File: src/rtl/bcd_counter_slow.sv
// bcd_counter_slow: multi-digit up/down BCD counter advanced by a slow-tick strobe
//
// Ports:
//   clk       rising-edge clock
//   reset     synchronous active-high clear of all digits
//   slowena   count strobe; one step per clk edge while high
//   up_dn     1 = count up, 0 = count down
//   load      synchronous parallel load (digits >9 stored as 9)
//   load_val  BCD load value, digit i = load_val[4i+3:4i]
//   q         current count, digit 0 least significant
//   tc        combinational terminal count, meant as slowena of a next stage
//
// Build option: define BCDC_SATURATE_EN to hold at 9..9 / 0..0 instead of wrapping.
module bcd_counter_slow #(
    parameter int DIGITS = 2
) (
    input  logic                  clk,
    input  logic                  reset,
    input  logic                  slowena,
    input  logic                  up_dn,
    input  logic                  load,
    input  logic [4*DIGITS-1:0]   load_val,
    output logic [4*DIGITS-1:0]   q,
    output logic                  tc
);
    // ripple[i] is high when every digit below i sits at its wrap value,
    // so digit i steps on this edge; ripple[DIGITS] flags the whole counter at its end
    logic [DIGITS:0]       ripple;
    logic [4*DIGITS-1:0]   load_clamped;
    logic [4*DIGITS-1:0]   stepped;
    logic                  hold_end;

    assign ripple[0] = 1'b1;

    for (genvar i = 0; i < DIGITS; i++) begin : g_dig
        logic [3:0] d;
        logic [3:0] lv;
        assign d  = q[4*i +: 4];
        assign lv = load_val[4*i +: 4];
        assign load_clamped[4*i +: 4] = (lv > 4'd9) ? 4'd9 : lv;
        assign ripple[i+1] = ripple[i] & (up_dn ? (d == 4'd9) : (d == 4'd0));
        assign stepped[4*i +: 4] = !ripple[i] ? d :
                                   up_dn ? ((d == 4'd9) ? 4'd0 : d + 4'd1) :
                                           ((d == 4'd0) ? 4'd9 : d - 4'd1);
    end

    assign tc = slowena & ripple[DIGITS];

`ifdef BCDC_SATURATE_EN
    assign hold_end = ripple[DIGITS];
`else
    assign hold_end = 1'b0;
`endif

    always_ff @(posedge clk) begin
        if (reset)
            q <= '0;
        else if (load)
            q <= load_clamped;
        else if (slowena && !hold_end)
            q <= stepped;
    end
endmodule

File: config.mk
export PLATFORM = asap7
export DESIGN_NAME = bcd_counter_slow
export DESIGN_NICKNAME = d
export VERILOG_FILES = /design/src/rtl/bcd_counter_slow.sv
export SDC_FILE = /design/constraint.sdc
export NUM_CORES = 1
export LEC_CHECK = 0
export BUFFER_PORTS_ARGS = -buffer_cell BUFx2_ASAP7_75t_R
export CORE_UTILIZATION = 50
export CORNER = WC
export CTS_CLUSTER_DIAMETER = 20
export CTS_CLUSTER_SIZE = 14
export DETAILED_ROUTE_END_ITERATION = 8
export PLACE_DENSITY = 0.75
export SETUP_SLACK_MARGIN = 50.0
export SLEW_MARGIN = 40
export SYNTH_ARGS = -nofsm -noshare
export SYNTH_HDL_FRONTEND = slang
export SYNTH_SLANG_ARGS = --single-unit
File: constraint.sdc
# times in ps, capacitances in fF
create_clock -name clk -period 780 [get_ports clk]
set_clock_uncertainty 15 [all_clocks]
set_input_delay 78 -clock clk [delete_from_list [all_inputs] [get_ports clk]]
set_output_delay 78 -clock clk [all_outputs]
set_load 5 [all_outputs]
File: asap7_excerpts/config.mk
# Excerpt of asap7/config.mk
# A value set with ?= is a default, which the design's own settings replace.
export DONT_USE_CELLS          = *x1p*_ASAP7* *xp*_ASAP7*
export DONT_USE_CELLS          += SDF* ICG*
export MIN_ROUTING_LAYER       ?= M2
export MIN_CLK_ROUTING_LAYER   ?= M4
export MAX_ROUTING_LAYER       ?= M7
File: asap7_excerpts/tech.lef
# Excerpt of asap7/lef/asap7_tech_1x_201209.lef
LAYER M2
  TYPE ROUTING ;
  DIRECTION HORIZONTAL ;
  WIDTH 0.018 ;
  PITCH 0.045 0.036 ;
END M2
LAYER M3
  TYPE ROUTING ;
  DIRECTION VERTICAL ;
  PITCH 0.036 ;
  WIDTH 0.018 ;
END M3
LAYER M4
  TYPE ROUTING ;
  DIRECTION HORIZONTAL ;
  PITCH 0.048 ;
  WIDTH 0.024 ;
END M4
LAYER M5
  TYPE ROUTING ;
  DIRECTION VERTICAL ;
  PITCH 0.048 ;
  WIDTH 0.024 ;
END M5
LAYER M6
  TYPE ROUTING ;
  DIRECTION HORIZONTAL ;
  PITCH 0.064 ;
  WIDTH 0.032 ;
END M6
LAYER M7
  TYPE ROUTING ;
  DIRECTION VERTICAL ;
  PITCH 0.064 ;
  WIDTH 0.032 ;
  TYPE ROUTING ;
  DIRECTION VERTICAL ;
END M7
# Excerpt of asap7/lef/asap7sc7p5t_28_R_1x_220121a.lef
SITE asap7sc7p5t
  CLASS CORE ;
  SIZE 0.054 BY 0.270 ;
END asap7sc7p5t
File: asap7_excerpts/setRC.tcl
# Excerpt of asap7/setRC.tcl
# kohm/um and fF/um, for estimates until the routed wires are extracted.
set_layer_rc -layer M2 -resistance 4.62311E-02 -capacitance 1.84542E-01
set_layer_rc -layer M3 -resistance 3.63251E-02 -capacitance 1.53955E-01
set_layer_rc -layer M4 -resistance 2.03083E-02 -capacitance 1.89434E-01
set_layer_rc -layer M5 -resistance 1.93005E-02 -capacitance 1.71593E-01
set_layer_rc -layer M6 -resistance 1.18619E-02 -capacitance 1.76146E-01
set_layer_rc -layer M7 -resistance 1.25311E-02 -capacitance 1.47030E-01
set_wire_rc -signal -resistance 3.23151E-02 -capacitance 1.73323E-01
set_wire_rc -clock -resistance 5.13971E-02 -capacitance 1.44549E-01
File: asap7_excerpts/cells.lib
/* Excerpt of the cell library that the flow read, with its values unchanged. It holds, for a
   selection of cell families, the type with the most instances after synthesis (run 1). Some cells
   of the worst setup path after layout (run 1) are included. Some of that path's arcs have their
   delay table, with only the index points near the path's slews and loads. Further tables are
   examples, with their first few index points only. All files have the units and conditions of the
   first. Everything else is left out. */
/* asap7/lib/NLDM/asap7sc7p5t_INVBUF_RVT_SS_nldm_220122.lib.gz */
library (asap7sc7p5t_INVBUF_RVT_SS_nldm_211120) {
  delay_model : table_lookup;
  capacitive_load_unit (1,ff);
  leakage_power_unit : "1pW";
  time_unit : "1ps";
  voltage_unit : "1V";
  input_threshold_pct_fall : 50;
  input_threshold_pct_rise : 50;
  nom_temperature : 100;
  nom_voltage : 0.63;
  output_threshold_pct_fall : 50;
  output_threshold_pct_rise : 50;
  slew_lower_threshold_pct_fall : 10;
  slew_lower_threshold_pct_rise : 10;
  slew_upper_threshold_pct_fall : 90;
  slew_upper_threshold_pct_rise : 90;
  operating_conditions (PVT_0P63V_100C) {
    process : 1;
    temperature : 100;
    voltage : 0.63;
  }
  lu_table_template (delay_template_7x7_x1) {
    variable_1 : input_net_transition;
    variable_2 : total_output_net_capacitance;
  }
  cell (BUFx2_ASAP7_75t_R) {
    area : 0.0729;
    pin (Y) {
      direction : output;
      function : "A";
      timing () {
        related_pin : "A";
        timing_sense : positive_unate;
        timing_type : combinational;
        cell_rise (delay_template_7x7_x1) {
          index_1 ("20, 40");
          index_2 ("2.88, 5.76, 11.52");
          values ( \
            "35.1704, 44.8399, 63.53", \
            "41.9959, 51.6744, 70.2806" \
          );
        }
      }
    }
    pin (A) {
      direction : input;
      capacitance : 0.5065;
    }
  }
}
/* asap7/lib/NLDM/asap7sc7p5t_OA_RVT_SS_nldm_211120.lib.gz */
library (asap7sc7p5t_OA_RVT_SS_nldm_211120) {
  lu_table_template (delay_template_7x7_x1) {
    variable_1 : input_net_transition;
    variable_2 : total_output_net_capacitance;
  }
  cell (OA21x2_ASAP7_75t_R) {
    area : 0.10206;
    leakage_power () {
      value : 2495.68;
    }
    pin (Y) {
      direction : output;
      function : "(A1 * B) + (A2 * B)";
      timing () {
        related_pin : "A1";
        timing_sense : positive_unate;
        timing_type : combinational;
        cell_rise (delay_template_7x7_x1) {
          index_1 ("10, 20, 40");
          index_2 ("2.88, 5.76");
          values ( \
            "37.5386, 47.669", \
            "40.9632, 51.1013", \
            "47.4843, 57.5448" \
          );
        }
      }
    }
    pin (A1) {
      direction : input;
      capacitance : 0.513005;
    }
    pin (A2) {
      direction : input;
      capacitance : 0.542924;
    }
    pin (B) {
      direction : input;
      capacitance : 0.531608;
    }
  }
}
/* asap7/lib/NLDM/asap7sc7p5t_SEQ_RVT_SS_nldm_220123.lib */
library (asap7sc7p5t_SEQ_RVT_SS_nldm_220123) {
  lu_table_template (delay_template_7x7) {
    variable_1 : input_net_transition;
    variable_2 : total_output_net_capacitance;
  }
  power_lut_template (passive_power_template_7x1) {
    variable_1 : input_transition_time;
  }
  cell (DFFHQNx1_ASAP7_75t_R) {
    area : 0.2916;
    leakage_power () {
      value : 3148.24;
    }
    pin (QN) {
      direction : output;
      function : "IQN";
      timing () {
        related_pin : "CLK";
        timing_sense : non_unate;
        timing_type : rising_edge;
        cell_rise (delay_template_7x7) {
          index_1 ("20, 40, 80");
          index_2 ("5.76, 11.52");
          values ( \
            "115.641, 153.635", \
            "122.435, 160.434", \
            "132.8, 170.79" \
          );
        }
      }
    }
    pin (CLK) {
      direction : input;
      capacitance : 0.446638;
      internal_power () {
        when : "(!D * !QN)";
        fall_power (passive_power_template_7x1) {
          index_1 ("5, 10");
          values ( \
            "0.451302, 0.449199" \
          );
        }
      }
    }
    pin (D) {
      direction : input;
      capacitance : 0.524726;
    }
    ff (IQN,IQNN) {
      clocked_on : "CLK";
      next_state : "!D";
    }
  }
}
/* asap7/lib/NLDM/asap7sc7p5t_SIMPLE_RVT_SS_nldm_211120.lib.gz */
library (asap7sc7p5t_SIMPLE_RVT_SS_nldm_211120) {
  lu_table_template (delay_template_7x7_x1) {
    variable_1 : input_net_transition;
    variable_2 : total_output_net_capacitance;
  }
  power_lut_template (power_template_7x7_x1) {
    variable_1 : input_transition_time;
    variable_2 : total_output_net_capacitance;
  }
  cell (AND3x1_ASAP7_75t_R) {
    area : 0.08748;
    leakage_power () {
      value : 1507.8;
    }
    pin (Y) {
      direction : output;
      function : "(A * B * C)";
      timing () {
        related_pin : "A";
        timing_sense : positive_unate;
        timing_type : combinational;
        cell_rise (delay_template_7x7_x1) {
          index_1 ("160, 320");
          index_2 ("0.72, 1.44");
          values ( \
            "64.2065, 70.3738", \
            "83.2078, 89.9313" \
          );
        }
      }
    }
    pin (A) {
      direction : input;
      capacitance : 0.548668;
    }
    pin (B) {
      direction : input;
      capacitance : 0.511133;
    }
    pin (C) {
      direction : input;
      capacitance : 0.510343;
    }
  }
  cell (AND4x1_ASAP7_75t_R) {
    area : 0.10206;
    pin (Y) {
      direction : output;
      function : "(A * B * C * D)";
      timing () {
        related_pin : "C";
        timing_sense : positive_unate;
        timing_type : combinational;
        cell_rise (delay_template_7x7_x1) {
          index_1 ("20, 40, 80");
          index_2 ("0.72, 1.44");
          values ( \
            "45.9436, 52.4657", \
            "49.8562, 56.3401", \
            "56.5809, 63.245" \
          );
        }
      }
    }
    pin (A) {
      direction : input;
      capacitance : 0.553061;
    }
    pin (B) {
      direction : input;
      capacitance : 0.510941;
    }
    pin (C) {
      direction : input;
      capacitance : 0.507309;
    }
    pin (D) {
      direction : input;
      capacitance : 0.526481;
    }
  }
  cell (OR3x1_ASAP7_75t_R) {
    area : 0.08748;
    leakage_power () {
      value : 1201.74;
    }
    pin (Y) {
      direction : output;
      function : "(A) + (B) + (C)";
      internal_power () {
        related_pin : "C";
        rise_power (power_template_7x7_x1) {
          index_1 ("5, 10");
          index_2 ("0.72, 1.44, 2.88");
          values ( \
            "0.078748, 0.0815725, 0.0838004", \
            "0.077174, 0.0799994, 0.0823772" \
          );
        }
      }
    }
    pin (A) {
      direction : input;
      capacitance : 0.549179;
    }
    pin (B) {
      direction : input;
      capacitance : 0.510903;
    }
    pin (C) {
      direction : input;
      capacitance : 0.511424;
    }
  }
}
## Yosys cells after proc, flatten, opt, wreduce, memory -nomap -nowiden

Cells that the tools add are included.

- Register bits: 8
- Latch bits: 0
- Bits in writable memories: 0
- Memory bits (read-only): 0
- Input bits: 13
- Output and inout port bits: 9
- Word-level logic and storage cells: 30
- Memories kept: 0

- $add $sub $neg: 4
- Multipliers: 0
- Divide/modulo/power cells: 0
- Magnitude comparators: 2
- Equal/unequal tests: 2
- Shifts and indexed selects: 0
- Multiplexer cells: 13
- Bitwise gates (word level): 2
- Reductions and logical operators: 5

Operators by type and width:

| cell | number |
|---|---|
| 2-to-1 mux 4 bit | 9 |
| 2-to-1 mux 8 bit | 2 |
| adder 4 x 1 -> 4 bit (second input constant) | 2 |
| == test 4 bit (second input constant) | 2 |
| > comparator 4 bit (second input constant) | 2 |
| logical NOT 4 bit | 2 |
| subtractor 4 x 1 -> 4 bit (second input constant) | 2 |
| nonzero test 2 bit | 2 |
| AND 1 bit | 2 |
| 2-to-1 mux 1 bit | 2 |
| AND reduction 2 bit | 1 |

## Longest topological paths before layout

Gate-level depths: netlist (run 1).

- Word-level depth: 6
- Mapped depth: 7
- Mapped depth without buffers: 5

## Worst setup path before layout (run 1)

Ideal clock, no wire load.

- Path type: register -> output
- Start point: reg q[0]
- End point: out tc
- Arrival time: 315.8 ps
- Setup slack: 371.2 ps
- Stages on the path, launching flop included: 7
- Path buffers: 2
- Path through: DFFHQNx1 -> BUFx12f -> INVx8 -> AND3x1 -> OA21x2 -> BUFx3 -> AND4x1

- Word-level cells in the longest chain between the ends: 4

RTL lines:

| element | RTL line | RTL |
|---|---|---|
| start: declaration | 23 | `output logic [4*DIGITS-1:0] q,` |
| start signal: assignment | 59 | `q <= load_clamped;` |
| start signal: assignment | 61 | `q <= stepped;` |
| == test 4 bit / logical NOT 4 bit (equally long branches) | 41 | `assign ripple[i+1] = ripple[i] & (up_dn ? (d == 4'd9) : (d == 4'd0));` |
| 2-to-1 mux 1 bit (*) | 41 |  |
| AND 1 bit (*) | 41 |  |
| AND 1 bit (*) | 47 | `assign tc = slowena & ripple[DIGITS];` |
| end: declaration | 24 | `output logic tc` |

Mark *: on every way between the ends. The rest lies on a longest branch, timed or not.

## Worst setup path after layout (run 1)

Ends and elaborated chain as after synthesis.

## Use of the excerpt's cells after synthesis (run 1)

Instances and area:

| library cell | number | area of all instances (µm²) |
|---|---|---|
| OR3x1 | 11 | 0.962 |
| OA21x2 | 9 | 0.919 |
| AND3x1 | 9 | 0.787 |
| DFFHQNx1 | 8 | 2.333 |
| AND4x1 | 8 | 0.816 |
| BUFx2 | 3 | 0.219 |
| other types (24) | 67 | 6.940 |
| all cells | 115 | 12.976 |

## Worst setup path after layout (run 1), arc by arc

Extracted parasitics: loads include the wires, and delays are computed at the effective capacitance, not at the whole load.

- Path type: register -> output
- Launch clock arrival: 54.2 ps

Arcs:

| library cell | arc | edges | input wire delay (ps) | input slew (ps) | fanout | load capacitance (fF) | cell delay (ps) | output arrival (ps) |
|---|---|---|---|---|---|---|---|---|
| DFFHQNx1 | CLK to QN | rise to rise | 0.0 | 24.8 | 10 | 10.91 | 150.3 | 204.5 |
| AND3x1 | A to Y | rise to rise | 1.4 | 175.1 | 1 | 0.56 | 64.6 | 270.5 |
| OA21x2 | A1 to Y | rise to rise | 0.0 | 22.2 | 7 | 5.68 | 51.3 | 321.9 |
| AND4x1 | C to Y | rise to rise | 0.4 | 49.3 | 1 | 0.59 | 50.2 | 372.5 |
| BUFx2 | A to Y | rise to rise | 0.0 | 23.2 | 1 | 5.14 | 43.6 | 416.1 |

- Arrival time: 416.6 ps
- Required time: 687.0 ps
- Setup slack: 270.4 ps

==> summary.md, run 1 <==
| Metric | Value |
|---|---|
| Post-synthesis sequential area ratio | `between 15 and 20%` |
| Die Width | `7.09 um` |
| Post-CTS sizing | `0` |
| Placed Instance Area | `14.4 um2` |
| Unique masters post-synth | `30` |
| WL/cell | `roughly 1.6 um` |
| Port Buf Inserts | `21` |
| Fin area | `14.6 um2` |
| Worst setup EP type | `primary output` |
| Hold WC Path Type | `in -> reg` |
| Clk sinks | `8` |
| Setup crit end | `tc` |
| RSZ-0062 raised after global routing | `no` |
| Synth warn | `1` |
| Antenna Cells | `0` |
| Worst slack at placement | `around 320 ps` |
| Final Power | `about 33 uW` |
| GRT Util Overall | `approximately 6.2%` |
| Final Hold Fails | `0` |
| Worst setup startpoint | `q[0]$_SDFFE_PP0P_` |
| Area share of fa/ha/maj cells after synthesis | `0%` |
| Height of the chip | `7.09 um` |
| Via/cell ratio | `roughly 7.1` |
| R2R Setup Slk | `382 ps` |
| Setup Buffers After CTS | `0` |
| Initial DRC count | `34` |
| Worst r2r path cells | `5` |
| Number of max-cap violations | `0` |
| Worst R2R Start | `q[0]$_SDFFE_PP0P_` |
| Clock tree root buffer cell | `BUFx2` |
| Fin crit share | `around 65%` |
| Compound-Gate Fraction of Synth Area | `31.3%` |
| DRT Pass-1 Iters | `4` |
| Largest family of logic cells by synthesized area | `compound AO/OA/AOI/OAI gates` |
| Worst R2R End | `q[2]$_SDFFE_PP0P_` |
| Tightest Pin Transition | `~180 ps` |
| Layout Nets | `around 140` |
| Via Count | `1174` |
| Leakage | `about 170 nW` |
| Post-synthesis xor/xnor area fraction | `roughly 3.7%` |
| Max-slew violation count | `0` |
| WHS Path Cells | `2` |
| Synthesized cell area | `13.0 um2` |
| CP max FO | `10` |
| CP arrival | `417 ps` |
| RD Place Congestion | `between 0.4 and 0.5` |
| Final setup TNS | `0 ps` |
| Final setup violation count | `0` |
| Syn Nets | `between 100 and 150` |
| CTS Hold Bufs | `0` |
| Global-route wire length before repair | `roughly 420 um` |
| Outcome | `finished clean` |
| Core area | `roughly 24 um2` |
| HPWL Detailed | `roughly 190 um` |
| Largest net degree at the start of global routing | `17` |
| Final hold slack | `roughly 34 ps` |
| Initial Util | `between 50% and 60%` |
| Share of cells above drive strength 1 | `between 40 and 50%` |
| Pwr/cell area | `between 2000 and 2500 nW/um2` |
| Max Freq | `between 1500 and 2000 MHz` |
| Relative slew slack | `45.3%` |
| CTS tree | `built` |
| Startpoint types | `flop` |
| Clock transition at the registers of the reported paths | `between 20 and 25 ps` |
| Die area | `just over 50 um2` |
| Clock buffer depth | `2` |
| CTS buffer count | `3` |
| Max rail drop VDD | `roughly 0.001 V` |
| DRT antenna net count | `0` |
| Vias in the first global route | `986` |
| Largest regs | `q x8` |
| IO Count | `22` |
| DR DRC count | `0` |
| FP Rows | `18` |
| WL final | `around 260 um` |
| Critical Path RT | `around 690 ps` |
| Area Overhead vs Synth | `12.5%` |
| CP Class | `reg -> out` |
| Min Tclk post-route | `just over 500 ps` |
| Largest register by flop count | `q` |
| Setup WS post-layout | `between 200 and 300 ps` |
| Grt ovf | `0` |
| Max reg flops | `8` |
| Yosys reg bits | `8` |
| Syn Area/Cell | `approximately 0.11 um2` |
| Simple logic cell fraction of the synthesized area | `between 30 and 40%` |
| Syn Inst Count | `115` |
| Worst-Skew Late Latency | `roughly 54 ps` |
| H-tree Lvls | `1` |
==> metrics by stage <==
stage               std cells  util, %
floorplan                 115        -
global placement          162     58.9
detailed placement        162     58.9
CTS                       165     59.8
global route              165     59.8
finish                    165     59.8
==> layout make-up <==
| type | count | area (um2) |
|---|---|---|
| fillers | 146 | 9.81 |
| clock buffers | 3 | 0.219 |
| well taps | 36 | 1.05 |
| inverters | 15 | 0.933 |
| multi-input cells | 82 | 8.53 |
| flip-flops and latches | 8 | 2.33 |
| repair buffers | 21 | 1.53 |
==> worst min-delay path by stage <==
stage                      from           endpoint  slack [ps]
final                     reset  q[4]$_SDFFE_PP0P_          34
after global routing      reset  q[4]$_SDFFE_PP0P_          34
after CTS                 reset  q[4]$_SDFFE_PP0P_          34
after detailed placement  reset  q[4]$_SDFFE_PP0P_          95
after global placement    reset  q[4]$_SDFFE_PP0P_          95
after floorplan           reset  q[4]$_SDFFE_PP0P_          54
==> synthesized netlist by cell type (all sizes together) <==
library cell / number / area [um2]
AND4: 10 / 1.05
INV: 15 / 0.933
OA211: 8 / 0.933
AOI22: 1 / 0.146
AND3: 9 / 0.787
BUF: 10 / 1.18
XOR2: 1 / 0.160
NOR2: 6 / 0.525
AO222: 1 / 0.175
AO21: 8 / 0.700
OR4: 1 / 0.102
DFFHQN: 8 / 2.33
AOI221: 1 / 0.204
AO221: 2 / 0.292
XNOR2: 2 / 0.321
OAI21: 5 / 0.583
OR2: 1 / 0.0875
AOI21: 1 / 0.117
OA21: 9 / 0.919
OR5: 1 / 0.117
NAND2: 4 / 0.350
OR3: 11 / 0.962
==> metal layers <==
metal	GRT usage, %	vias to the layer above	routed length, um
M1	-	447	-
M2	16.2	619	104
M3	10.4	92	114
M4	1.50	16	26
M5	2.39	0	10
M6	0	0	0
M7	0	-	0
==> worst max-delay path, cell delays in order, from the launching register on <==
cell and delay (ps):
DFFHQNx1 150, AND3x1 65, OA21x2 51, AND4x1 50, BUFx2 44
==> kinds of logic after synthesis <==
kind of cell	count (synthesis)
AND/OR/NAND/NOR	43
buffers and inverters	25
AO/OA/AOI/OAI	36
flip-flops	8
XOR/XNOR	3
==> placed cells by master, fill, tap and decap left out, drive strengths merged, types with 4 or more instances in the layout <==
cell type,instances
INV,15
NAND2,4
AND3,9
BUF,24
AO21,8
OA211,8
OA21,9
OAI21,5
NOR2,6
AND4,10
DFFHQN,8
OR3,11
==> where the power goes <==
group | internal, mW | total (mW) | switching [mW] | leakage [nW]
logic | 0.00692 | 0.0140 | 0.00691 | 145
registers | 0.0106 | 0.0128 | 0.00223 | 22.4
clock network | 0.00306 | 0.00629 | 0.00323 | 2.83
total | 0.0205 | 0.0331 | 0.0124 | 171
Note: power is estimated with default switching activity, not from simulation.
==> run 2: changes to the inputs <==
- CORE_UTILIZATION: 50 -> 49
- PLACE_DENSITY: 0.75 -> 0.77
- clock period: 780 -> 420 ps (I/O delays scaled with it)
==> summary.md, run 2 (same netlist as run 1, synthesis figures left out) <==
| Metric | Value |
|---|---|
| Delay-heaviest family, CP | `simple AND/OR/NAND/NOR gates` |
| Wire length on M3 | `132 um` |
| Final setup TNS | `0 ps` |
| Commonest non-fill, non-tap cell in the layout | `BUFx2` |
| Max stage delay on crit path | `around 100 ps` |
| Clock buffer depth | `2` |
| Critical-path top delay cell | `DFFHQNx1` |
| Startpoint types | `flop` |
| DRT antenna net count | `0` |
| WL final | `between 200 and 300 um` |
| Largest regs | `q x8` |
| CP Class | `reg -> out` |
| WHS Path Cells | `2` |
| Die area | `a little over 50 um2` |
| Initial Util | `between 50 and 60%` |
| Global-route wire length before repair | `483 um` |
| Initial DRC count | `17` |
| DR DRC count | `0` |
| DRT M2 WL | `116 um` |
| Hold Path End | `q[4]$_SDFFE_PP0P_` |
| Worst path cell trace | `BUFx3 > OR3x1 > NAND2x1 > AND4x2 > BUFx6f` |
| Worst-Skew Late Latency | `~57 ps` |
| Number of max-cap violations | `0` |
| Clk sinks | `8` |
| Tightest Pin Transition | `97.6 ps` |
| M4 wire len | `30 um` |
| Relative slew slack | `between 60% and 70%` |
| Largest register by flop count | `q` |
| HP Start | `reset` |
| Core area | `24.7 um2` |
| CTS tree | `built` |
| WL/cell | `1.57 um` |
| Crit path buffers/inverters | `2` |
| FP Rows | `18` |
| Fin crit share | `between 90% and 100%` |
| Antenna Cells | `0` |
| Area Overhead vs Synth | `25.8%` |
| Clock transition at the registers of the reported paths | `about 22 ps` |
| Min Tclk post-route | `between 400 and 500 ps` |
| Height of the chip | `approximately 7.1 um` |
| Most frequent cells in the layout | `BUFx2 (36), OR3x1 (11), AND3x1 (9), OA21x2 (9)` |
| Via/cell ratio | `between 6 and 7` |
| Max Freq | `around 2400 MHz` |
| RSZ-0062 raised after global routing | `yes` |
| Worst R2R Start | `q[0]$_SDFFE_PP0P_` |
| R2R Setup Slk | `51 ps` |
| Share of cells above drive strength 1 | `a little over half` |
| Pwr/cell area | `4070 nW/um2` |
| Clock tree root buffer cell | `BUFx2` |
| CP max FO | `4` |
| Worst setup EP type | `primary output` |
| Port Buf Inserts | `21` |
| CP arrival | `approximately 350 ps` |
| Final setup violation count | `0` |
| CTS buffer count | `3` |
| HPWL Detailed | `approximately 220 um` |
| DRT Pass-1 Iters | `2` |
| Max-slew violation count | `0` |
| Outcome | `finished clean` |
| Max reg flops | `8` |
| Largest net degree at the start of global routing | `17` |
| Die Width | `a little over 7 um` |
| Worst r2r path cells | `6` |
| Via Count | `roughly 1200` |
| Grt ovf | `0` |
| RD Place Congestion | `around 0.5` |
| Final hold slack | `1.24 ps` |
| H-tree Lvls | `1` |
| Filler cell count | `about 150` |
| Worst R2R End | `q[6]$_SDFFE_PP0P_` |
| GRT Util Overall | `between 7 and 8%` |
| CTS Hold Bufs | `0` |
| Critical Path RT | `roughly 360 ps` |
| Max rail drop VDD | `between 0.0015 and 0.002 V` |
| Worst setup startpoint | `q[7]$_SDFFE_PP0P_` |
| Layout Nets | `between 150 and 200` |
| Leakage | `about 210 nW` |
| Final Hold Fails | `0` |
| Hold WC Path Type | `in -> reg` |
| IO Count | `22` |
| Vias in the first global route | `around 1100` |
## run 2: layout make-up
class                      count  area, um2  share of cell area (%)
clock buffer                   3      0.219                    1.34
inverter                      15      0.948                    5.80
multi-input combinational     82       8.54                    52.3
sequential                     8       2.35                    14.4
tap                           36       1.05                    6.43
timing repair buffer          41       3.22                    19.7
## run 2: repair_timing
action / in CTS / in global routing
resized for setup: 4 / 9
pin swaps: 3 / 3
setup buffers: 6 / 6
endpoints found under the setup margin: 1 / 5
## run 2: metrics by stage
step / total power, mW / instances / area, um2 / util [%] / setup WS, ps
floorplan: 0.0474 / 115 / 13.0 / - / 51.7
global placement: 0.0511 / 170 / 15.0 / 60.7 / 46.8
detailed placement: 0.0515 / 170 / 15.0 / 60.7 / 40.3
CTS: 0.0642 / 179 / 15.7 / 63.7 / 12.8
global route: 0.0686 / 185 / 16.3 / 66.2 / 1.03
finish: 0.0665 / 185 / 16.3 / 66.2 / 9.09
## run 2: worst max path at each step
stage / to / slack (ps) / cells past startpoint
3_3_place_gp: tc / 47 / 5
2_1_floorplan: q[1]$_SDFFE_PP0P_ / 52 / 7
5_1_grt: tc / 1 / 5
4_1_cts: tc / 13 / 5
6_report: tc / 9 / 5
3_5_place_dp: tc / 40 / 5
## run 2: metal layers
layer | vias to the layer above | share of wire (%) | global-route usage [%]
M5 | 0 | 4.1 | 3.38
M2 | 623 | 40 | 16.4
M7 | - | 0 | 0
M6 | 0 | 0 | 0
M4 | 8 | 10 | 2.32
M3 | 66 | 45 | 13.2
M1 | 487 | - | -
## run 2: where the power goes
group	switching, mW	total, mW	internal [mW]
Sequential	0.00221	0.0219	0.0197
Combinational	0.0162	0.0327	0.0163
Clock	0.00623	0.0119	0.00569
## run 2: worst register-to-register path, delay by kind of cell, from the launching register on
kind / cells / stage delay [ps]
AOI/OAI and AO/OA: 2 / 77
DFF: 1 / 122
and+or+nand+nor: 2 / 79
buffers and inverters: 2 / 53
==> run 3: changes to the inputs <==
- CORE_MARGIN: not set -> 1.5
- CORE_UTILIZATION: 49 -> 50
- PLACE_DENSITY: 0.77 -> 0.75
- clock period: 420 -> 470 ps (I/O delays scaled with it)
==> summary.md, run 3 (same netlist as run 1, synthesis figures left out) <==
| Metric | Value |
|---|---|
| Pwr/cell area | `approximately 3700 nW/um2` |
| HPWL Detailed | `roughly 210 um` |
| RD Place Congestion | `between 0.5 and 0.6` |
| RSZ-0062 raised after global routing | `yes` |
| Critical Path RT | `408 ps` |
| Vias in the first global route | `1032` |
| Max rail drop VDD | `~0.0015 V` |
| Outcome | `finished clean` |
| GRT Util Overall | `5.41%` |
| Layout Nets | `around 160` |
| Hold WC Path Type | `in -> reg` |
| Tightest Pin Transition | `126 ps` |
| Sequential cell area | `~2.4 um2` |
| Clock tree root buffer cell | `BUFx2` |
| Worst R2R Start | `q[0]$_SDFFE_PP0P_` |
| Filler cell count | `about 150` |
| Initial Util | `between 50% and 60%` |
| Worst r2r path cells | `7` |
| Area Overhead vs Synth | `19.8%` |
| Startpoint types | `flop` |
| Clock transition at the registers of the reported paths | `roughly 26 ps` |
| Min Tclk post-route | `413 ps` |
| M4 wire len | `between 30 and 40 um` |
| Critical-path top delay cell | `DFFHQNx2` |
| CTS tree | `built` |
| DRT M2 WL | `~110 um` |
| Fin crit share | `87.8%` |
| Final setup TNS | `0 ps` |
| Commonest non-fill, non-tap cell in the layout | `BUFx2` |
| Antenna Cells | `0` |
| Multi-input logic area | `about 8.5 um2` |
| CP Class | `reg -> out` |
| IO Count | `22` |
| R2R Setup Slk | `around 68 ps` |
| Utilization after layout | `between 60% and 70%` |
| Worst setup EP type | `primary output` |
| CP arrival | `351 ps` |
| DR DRC count | `0` |
| Wire length on M3 | `approximately 130 um` |
| Leakage | `188 nW` |
| Post-Layout Cell Count | `177` |
| Via Count | `about 1200` |
| Worst setup startpoint | `q[0]$_SDFFE_PP0P_` |
| Placed cells | `165` |
| Setup WS post-layout | `57.1 ps` |
| DRT antenna net count | `0` |
| Core area | `roughly 25 um2` |
| Worst slack at placement | `~74 ps` |
| Relative slew slack | `about three fifths` |
| Share of cells above drive strength 1 | `50.4%` |
| Grt ovf | `0` |
| Die area | `~66 um2` |
| CP max FO | `4` |
| Final Hold Fails | `0` |
| Largest register by flop count | `q` |
| Height of the chip | `~8.1 um` |
| Max reg flops | `8` |
| CTS buffer count | `3` |
| WL/cell | `around 1.7 um` |
| WL final | `~300 um` |
| Largest net degree at the start of global routing | `17` |
| Via/cell ratio | `6.54` |
| Most frequent cells in the layout | `BUFx2 (33), OR3x1 (11), AND3x1 (9), OA21x2 (9)` |
| Clock buffer depth | `2` |
| Final setup violation count | `0` |
| Port Buf Inserts | `21` |
| Max stage delay on crit path | `approximately 120 ps` |
| Final hold slack | `around 4.6 ps` |
| Largest regs | `q x8` |
| Worst-Skew Late Latency | `56 ps` |
| Max Freq | `2420 MHz` |
| Worst R2R End | `q[6]$_SDFFE_PP0P_` |
| Worst path cell trace | `INVx8 > AND3x1 > OA21x2 > AND4x1 > BUFx3` |
| DRT Pass-1 Iters | `2` |
| Global-route wire length before repair | `477 um` |
| Max-slew violation count | `0` |
| Number of max-cap violations | `0` |
| Setup crit end | `tc` |
| H-tree Lvls | `1` |
| Die Width | `8.09 um` |
| Clk sinks | `8` |
| FP Rows | `18` |
| Initial DRC count | `13` |
[run 3: what timing repair did]
item / 4_1_cts / 5_1_grt
hold buffers: 0 / 0
setup endpoints to repair: 1 / 1
setup buffers: 4 / 5
gates resized for setup: 2 / 2
pin swaps: 1 / 1
[run 3: how the worst min path moves through the flow]
stage | from | depth (start not counted) | end
2_1_floorplan | reset | 1 | q[4]$_SDFFE_PP0P_
6_report | reset | 2 | q[4]$_SDFFE_PP0P_
3_3_place_gp | reset | 2 | q[4]$_SDFFE_PP0P_
3_5_place_dp | reset | 2 | q[4]$_SDFFE_PP0P_
4_1_cts | reset | 2 | q[4]$_SDFFE_PP0P_
5_1_grt | reset | 2 | q[4]$_SDFFE_PP0P_
[run 3: area by class of cell]
cell class                      instances  share of cell area (%)
Inverter                               15                    6.00
Clock buffer                            3                    1.41
Timing Repair Buffer                   33                    15.8
Sequential cell                         8                    15.2
Multi-Input combinational cell         82                    54.9
Tap cell                               36                    6.75
[run 3: per-layer routing]
metal  up-vias  part of all wire, %  GRT usage (%)
M6           0                    0              0
M3          97                   45           9.09
M1         471                    -              -
M7           -                    0              0
M2         577                   38           12.8
M5           0                  4.4           2.63
M4          13                   13           2.09
[run 3: per-stage QoR]
step	area [um2]	power (mW)
global route	15.5	0.0595
CTS	15.1	0.0562
floorplan	13.0	0.0424
detailed placement	14.6	0.0452
global placement	14.6	0.0450
finish	15.5	0.0574
[run 3: worst max-delay path, delay by kind of cell (launching register included)]
family	cells	cell delay [ps]
compound gates	1	35
simple gates	2	83
flops	1	120
buf+inv	2	55
[run 3: power by group]
part	internal, mW	leakage [nW]	switching, mW
logic	0.0130	162	0.0137
clock network	0.00508	2.83	0.00551
registers	0.0176	23.6	0.00233
total	0.0357	188	0.0215
